<file path="config.mk">
export PLATFORM = asap7
export DESIGN_NAME = if_stage
export DESIGN_NICKNAME = d
export VERILOG_FILES = /design/src/rtl/if_stage.sv
export SDC_FILE = /design/constraint.sdc
export NUM_CORES = 1
export LEC_CHECK = 0
export BUFFER_PORTS_ARGS = -buffer_cell BUFx4_ASAP7_75t_R
export CAP_MARGIN = 20
export CORE_MARGIN = 3
export CORE_UTILIZATION = 40
export CORNER = BC
export CTS_BUF_LIST = BUFx4_ASAP7_75t_R
export CTS_CLUSTER_SIZE = 30
export DETAILED_ROUTE_END_ITERATION = 12
export PLACE_DENSITY = 0.74
export SLEW_MARGIN = 20
export SYNTH_ARGS = -nofsm -noshare
export SYNTH_HDL_FRONTEND = slang
export SYNTH_SLANG_ARGS = --single-unit
</file>
<file path="constraint.sdc">
# times in ps, capacitances in fF
create_clock -name clk -period 399 [get_ports clk]
set_input_delay 19.95 -clock clk [delete_from_list [all_inputs] [get_ports clk]]
set_output_delay 19.95 -clock clk [all_outputs]
set_load 5 [all_outputs]
</file>
<file path="src/rtl/if_stage.sv">
// Instruction-fetch stage: owns the PC, drives the combinational instruction
// memory address and registers {pc, instr, pc+4} into the IF/ID register with a
// valid/ready handshake, redirect/flush support and a sticky fetch-fault trap.
module if_stage #(
  parameter logic [31:0] RESET_PC   = 32'h0000_0000,
  parameter int unsigned IMEM_WORDS = 64
) (
  input  logic        clk,
  input  logic        rst,
  output logic [31:0] instr_addr,
  input  logic [31:0] instr,
  input  logic        redirect_valid,
  input  logic [31:0] redirect_pc,
  input  logic        id_ready,
  output logic        id_valid,
  output logic [31:0] id_pc,
  output logic [31:0] id_instr,
  output logic [31:0] id_pc_plus4,
  output logic        fetch_fault
);

  localparam logic [31:0] NOP = 32'h0000_0013;

  typedef enum logic [1:0] {
    BOOT,
    RUN,
    FAULT
  } state_t;

  state_t      state;
  logic [31:0] pc;
  logic [31:0] pc_plus4;
  logic        advance;
  logic        pc_bad;
  logic        redirect_bad;

  // Misaligned or beyond the end of instruction memory.
  function automatic logic bad_addr(input logic [31:0] a);
    return (a[1:0] != 2'b00) || ({2'b00, a[31:2]} >= IMEM_WORDS);
  endfunction

  assign instr_addr   = pc;
  assign pc_plus4     = pc + 32'd4;
  assign advance      = !id_valid || id_ready;
  assign pc_bad       = bad_addr(pc);
  assign redirect_bad = bad_addr(redirect_pc);

  // Fetch FSM: boot delay, prioritised redirect / trap / advance, absorbing fault.
  always_ff @(posedge clk or posedge rst) begin
    if (rst) begin
      state       <= BOOT;
      pc          <= RESET_PC;
      id_valid    <= 1'b0;
      id_pc       <= '0;
      id_instr    <= NOP;
      id_pc_plus4 <= '0;
      fetch_fault <= 1'b0;
    end else begin
      case (state)
        BOOT: begin
          state <= RUN;
        end
        RUN: begin
          if (redirect_valid) begin
            id_valid <= 1'b0;
            if (redirect_bad) begin
              state       <= FAULT;
              fetch_fault <= 1'b1;
            end else begin
              pc <= redirect_pc;
            end
          end else if (pc_bad) begin
            state       <= FAULT;
            id_valid    <= 1'b0;
            fetch_fault <= 1'b1;
          end else if (advance) begin
            id_pc       <= pc;
            id_instr    <= instr;
            id_pc_plus4 <= pc_plus4;
            id_valid    <= 1'b1;
            pc          <= pc_plus4;
          end
        end
        FAULT: begin
          id_valid    <= 1'b0;
          fetch_fault <= 1'b1;
        end
        default: begin
          state <= BOOT;
        end
      endcase
    end
  end

endmodule
</file>
==> results of run 1 <==
[layout make-up]
type	instances	area, um^2
Clock buffer	19	1.94
Fill cell	1016	83.0
Tap cell	104	3.03
Timing Repair Buffer	276	26.2
Sequential cell	130	49.3
Inverter	133	5.85
Clock inverter	12	1.24
Tie cell	130	5.69
Multi-Input combinational cell	255	24.7
[logic make-up (layout without fill, tap and decap cells)]
group	after synthesis	count (layout)	share of synthesized area
AOI/OAI and AO/OA	117	117	0.137
xor gates and xnor gates	3	3	0.00584
buffers and inverters	164	440	0.102
DFF	130	130	0.598
other	1	130	0.000531
and+or+nand+nor	135	135	0.158
[power by group]
group	internal [W]	switching, W	total (W)	leakage, nW
registers	0.000282	0.00000706	0.000290	13.2
clock network	0.000131	0.000194	0.000326	2.21
logic	0.0000474	0.0000397	0.0000872	51.0
[registers in the layout, summed over array words and instances, names as in the netlist]
name,count
fetch_fault,1
id_instr,32
id_pc,32
id_pc_plus4,30
id_valid,1
instr_addr,32
state,2
[Yosys cell counts]
master,number
NOR2x1,9
OA22x2,1
AND3x1,8
XNOR2x2,3
NAND2x2,2
AO21x1,60
OR3x2,1
OR4x1,7
BUFx2,23
AND4x1,13
BUFx3,5
AND2x4,10
AND5x1,4
INVx1,133
OR2x2,3
AND2x2,71
BUFx6f,3
OA21x2,45
NAND2x1,2
OAI21x1,3
AO32x1,2
AOI21x1,5
OR3x1,3
TIEHIx1,1
OA211x2,1
OR5x1,2
DFFASRHQNx1,130
[metrics by stage]
stage	hold WS (ps)	area, um^2	std cells
after floorplan	24.8	88.1	679
after global placement	38.8	109	954
after detailed placement	40.2	109	954
after CTS	2.22	117	1056
after global routing	3.10	118	1059
final	6.13	118	1059
[per-layer routing]
| metal | up-vias | track usage | wire [um] |
|---|---|---|---|
| M1 | 2344 | - | - |
| M2 | 3362 | 0.136 | 800 |
| M3 | 450 | 0.112 | 947 |
| M4 | 90 | 0.0571 | 414 |
| M5 | 2 | 0.0290 | 146 |
| M6 | 0 | 0 | 5 |
| M7 | - | 0 | 0 |
[worst register-to-register path: stages, from the launching register on]
cell and delay, ps:
DFFASRHQNx1 59, AND4x1 27, AND5x1 30, AND4x1 29
BUFx3 38, AND2x2 48, AND3x1 21, AO21x1 12
[worst paths after layout]
path,cells after the start,to,slack (ps),from
setup / recovery,7,id_pc_plus4[5],120,instr_addr[8]
hold / removal,3,instr_addr[4],6,redirect_valid
setup reg to reg,7,id_pc_plus4[5],120,instr_addr[8]
hold reg to reg,1,id_pc_plus4[6],40,id_pc_plus4[6]
max in group asynchronous,6,fetch_fault,296,rst
min in group asynchronous,4,id_instr[16],8,rst
==> flow_summary.yaml, run 1 <==
synth:
  synth_seq_cells: 130
  ys_seq_area_frac: 0.598
  synth.distinct_cells: 27
  yosys-top-cells-area: "DFFASRHQNx1 (60%), AND2x2 (7.5%), INVx1 (7.1%), AO21x1 (6.4%), OA21x2 (5.6%)"
  synth.avg_cell_area_um2: 0.150
  synth_top_area_share: 0.598
  netlist_area_um2: 82.4
  synthCells: 550
  ys_warn_count: 1
  synth_top_area_cell: "DFFASRHQNx1"
setup_path:
  crit_path_max_incr_delay_ps: 59
  path_cells: "AND4x1, AND5x1, AND4x1, BUFx3, AND2x2, AND3x1, AO21x1"
  worstPathArrival_ps: 320
  cp-end-kind: "flop"
  cp_max_fo: 43
  cp_slowest_cell: "DFFASRHQNx1"
  cpMostUsedCell: "AND4x1"
  critPathKind: "reg2reg"
  critPathBufInv: 1
  start_kind: "flop"
  critical_path_required_ps: 440
  critPathTopFamily: "simple AND/OR/NAND/NOR gates"
cts:
  cts_tree: "built"
  root_buffer: "BUFx4"
  clk_path_buf_depth: 2
  cts_num_sinks: 130
  cts_resized: 0
  clk_latency_ps: 55
  clkTransAtPathRegs_ps: 19
  htree_levels: 4
  hold_buffers: 71
  cts_buffers: 17
  postCtsSetupBuffers: 0
routing:
  drc: 0
  wl_um: 2310
  drt-wirelength-per-cell_um: 2.19
  antenna_left: 0
  drt_iter0_drc: 157
  vias_per_cell: 5.90
  dr.pass1.iters: 4
  num_vias: 6248
job:
  max_cap_viol_count: 0
timing:
  slew_viol_final: 0
  finClkSkew_ps: 4.11
  fin_crit_sh: 0.699
  timing.fmax_mhz: 3580
  worst_slack_ps: 120
  tightest_slew_ps: 131
  hold_viol_final: 0
  setup-violations-final: 0
  min_period_ps: 279
  rsz0062_at_grt: "false"
  finalSetupTns_ps: 0
  relSlewSlack: 0.589
power:
  total_power_w: 0.000703
  power_density_nw_per_um2: 5960
  ir_drop_mv: 2.19
  p_leak_nw: 66.4
grt:
  grt_max_degree: 74
  grt_pass1_vias: 5804
  grt_pass1_wl_um: 3410
  grt.overflow.total: 0
  track_usage: 0.0669
cells_and_area:
  diodes: 0
  syn_to_final_growth_pct: 43.1
  layout.nets: 1011
  final_common_cell: "BUFx4"
  final_cell_mix: "BUFx4 (216), INVx1 (132), DFFASRHQNx1 (130), TIEHIx1 (130), BUFx2 (73)"
  drive_above_1_share: 0.466
  final_core_utilization: 0.587
die:
  dieArea_um2: 414
  die_x_um: 20.4
  chipHeight_um: 20.4
  coreArea_um2: 201
  rows: 52
  io_pins: 198
  start_util: 0.410
place:
  dp.final_hpwl_um: 1760
  portBuffers: 197
  place_congestion: 0.547
  dpl_worst_slack_ps: 126
run_status:
  status: "complete, no violations"
worst_hold_path:
  worst_hold_path_type: "in2reg"
Power figures use the tool's default switching activity.
==> run 2: changes to the inputs <==
--- a/config.mk
+++ b/config.mk
@@ -5,6 +5,7 @@
 export SDC_FILE = /design/constraint.sdc
 export NUM_CORES = 1
 export LEC_CHECK = 0
+export ABC_AREA = 1
 export BUFFER_PORTS_ARGS = -buffer_cell BUFx4_ASAP7_75t_R
 export CAP_MARGIN = 20
 export CORE_MARGIN = 3
@@ -13,7 +14,7 @@
 export CTS_BUF_LIST = BUFx4_ASAP7_75t_R
 export CTS_CLUSTER_SIZE = 30
 export DETAILED_ROUTE_END_ITERATION = 12
-export PLACE_DENSITY = 0.74
+export PLACE_DENSITY = 0.73
 export SLEW_MARGIN = 20
 export SYNTH_ARGS = -nofsm -noshare
 export SYNTH_HDL_FRONTEND = slang
==> constraint.sdc (replaced) <==
# times in ps, capacitances in fF
create_clock -name clk -period 290 [get_ports clk]
set_input_delay 14.5 -clock clk [delete_from_list [all_inputs] [get_ports clk]]
set_output_delay 14.5 -clock clk [all_outputs]
set_load 5 [all_outputs]
==> run 2 against run 1 <==
  * Hold slack got worse by 4.5 ps
  * Combinational power increased by 30%
  * Total power increased by 36%
  * Register-to-register slack got worse by 58 ps
  * Sequential cell count unchanged
  * Clock skew increased by 0.70 ps
  * Critical endpoint is now id_instr[22]
  * Largest cell class unchanged
  * Largest power group unchanged
==> flow_summary.yaml, run 2 <==
run_status:
  status: "complete, no violations"
place:
  place_congestion: 0.523
  dp.final_hpwl_um: 1720
  portBuffers: 197
  place_area_um2: 114
  placedCellCount: 1033
setup_path:
  cp_max_fo: 21
  critical_path_required_ps: 331
  start_kind: "flop"
  cp-end-kind: "flop"
  rr_worst_depth: 9
  critPathKind: "reg2reg"
  worstPathArrival_ps: 269
synth:
  synth_most_common_cell: "INVx1"
  synthArstFlopShare: 1.00
  synth.top_cells.by_count: "INVx1 (168), DFFASRHQNx1 (130), NOR2x1 (78)"
  synth_top_area_share: 0.570
  synthCells: 612
  ys_warn_count: 1
  yosys.area_share.adder: 0
  synth.avg_cell_area_um2: 0.141
  synth_seq_cells: 130
  netlist_area_um2: 86.5
  ys_seq_area_frac: 0.570
  synth_comb_area_leader: "simple AND/OR/NAND/NOR gates"
  synth_top_area_cell: "DFFASRHQNx1"
  synth_compound_area_frac: 0.0651
  synth.distinct_cells: 24
  synth-xor-area-share: 0.0111
  synth_flop_cell: "DFFASRHQNx1"
  yosys-top-cells-area: "DFFASRHQNx1 (57%), INVx1 (8.5%), NOR2x1 (7.9%), AND2x2 (7.6%), NAND2x1 (4.8%)"
  synthSimpleGateAreaFrac: 0.237
grt:
  grt_pass1_vias: 5705
  grt.overflow.total: 0
  grt_pass1_wl_um: 3260
  grt_max_degree: 64
  track_usage: 0.0606
cts:
  cts_num_sinks: 130
  clk_path_buf_depth: 2
  cts_tree: "built"
  cts_buffers: 17
  root_buffer: "BUFx4"
  postCtsSetupBuffers: 0
  htree_levels: 4
  clkTransAtPathRegs_ps: 18
  clk_latency_ps: 56
die:
  rows: 53
  io_pins: 198
  die_x_um: 20.7
  chipHeight_um: 20.7
  dieArea_um2: 429
  start_util: 0.413
  coreArea_um2: 209
routing:
  vias_per_cell: 5.32
  wl_m3_um: 923
  antenna_left: 0
  dr.pass1.iters: 4
  wl_um: 2150
  drc: 0
  drt-wirelength-per-cell_um: 1.90
  wl_m4_um: 367
  num_vias: 6019
  drt_iter0_drc: 69
  wl_m2_um: 746
timing:
  finClkSkew_ps: 4.81
  rsz0062_at_grt: "false"
  relSlewSlack: 0.507
  tightest_slew_ps: 158
  hold_viol_final: 0
  finalSetupTns_ps: 0
  timing.fmax_mhz: 4390
  min_period_ps: 228
  slew_viol_final: 0
  setup-violations-final: 0
  fin_crit_sh: 0.786
power:
  ir_drop_mv: 4.27
  p_leak_nw: 65.4
  power_density_nw_per_um2: 7770
cells_and_area:
  final-instance-count-excl-fill: 1132
  final_common_cell: "BUFx4"
  layout.nets: 1081
  diodes: 0
  syn_to_final_growth_pct: 41.8
  finalInstanceArea_um2: 123
  final_cell_mix: "BUFx4 (215), INVx1 (167), DFFASRHQNx1 (130), TIEHIx1 (130), NOR2x1 (78)"
  drive_above_1_share: 0.414
job:
  max_cap_viol_count: 0
worst_hold_path:
  hold_depth: 5
  worst_hold_path_type: "in2reg"
## run 2: changes by cell type after synthesis, moves of 13 or more
cell,previous run,this run
INVx1,133,168
AO21x1,60,28
NOR2x1,9,78
OA21x2,45,2
NAND2x1,2,47
AO21x2,0,20
AND4x1,13,0
## run 2: worst paths after layout
| check | slack [ps] | start | end |
|---|---|---|---|
| worst max-delay path | 62 | state[1] | id_instr[22] |
| worst min-delay path | 2 | instr[1] | id_instr[1] |
| worst max register to register | 62 | state[1] | id_instr[22] |
| worst min register to register | 37 | fetch_fault | fetch_fault |
| max in group asynchronous | 185 | rst | id_instr[26] |
| min in group asynchronous | 11 | rst | id_pc[20] |
## run 2: metrics by stage
| step | hold WS, ps | setup slack [ps] | total power (W) | util |
|---|---|---|---|---|
| 2_1_floorplan | 27.5 | 90.3 | 0.000442 | - |
| 3_3_place_gp | 37.6 | 66.2 | 0.000482 | 0.545 |
| 3_5_place_dp | 37.0 | 64.1 | 0.000482 | 0.545 |
| 4_1_cts | 0.189 | 59.7 | 0.000961 | 0.585 |
| 5_1_grt | 0.00702 | 49.5 | 0.000983 | 0.586 |
| 6_report | 1.59 | 62.0 | 0.000953 | 0.586 |
## run 2: cells by family (layout without fill, tap and decap cells)
kind of cell | after synthesis | in the layout
AOI/OAI and AO/OA | 58 | 58
xor gates and xnor gates | 6 | 6
buffers and inverters | 196 | 481
DFF | 130 | 130
other | 1 | 130
and+or+nand+nor | 221 | 221
## run 2: critical path, stage by stage (launching register included)
cell         delay, ps
DFFASRHQNx1         55
INVx2               10
NOR2x1              10
NAND3x1             15
NOR2x1              13
NAND2x2             12
INVx2               11
NAND2x2             32
BUFx3               34
AO21x2              20
## run 2: area by class of cell
type                    count  area [um^2]
inverters                 170         7.49
flip-flops and latches    130         49.3
clock buffers              18         1.84
fillers                  1066         86.8
clock inverters            14         1.68
well taps                 106         3.09
multi-input cells         285         27.1
tie cells                 130         5.69
repair buffers            279         26.5
## run 2: what timing repair did
item                      CTS  global route
gates resized for setup     0             0
hold buffers               65             2
hold endpoints to repair   62             3
## run 2: power breakdown
| group | switching, W | total [W] | internal, W |
|---|---|---|---|
| clock | 0.000282 | 0.000462 | 0.000179 |
| combinational | 0.0000580 | 0.000113 | 0.0000552 |
| sequential | 0.00000367 | 0.000378 | 0.000374 |
## run 2: metal layers
metal | vias to the layer above | part of all wire | GRT usage
M5 | 0 | 0.052 | 0.0205
M2 | 3164 | 0.35 | 0.119
M7 | - | 0 | 0
M3 | 362 | 0.43 | 0.110
M4 | 100 | 0.17 | 0.0506
M6 | 0 | 0 | 0
M1 | 2393 | - | -
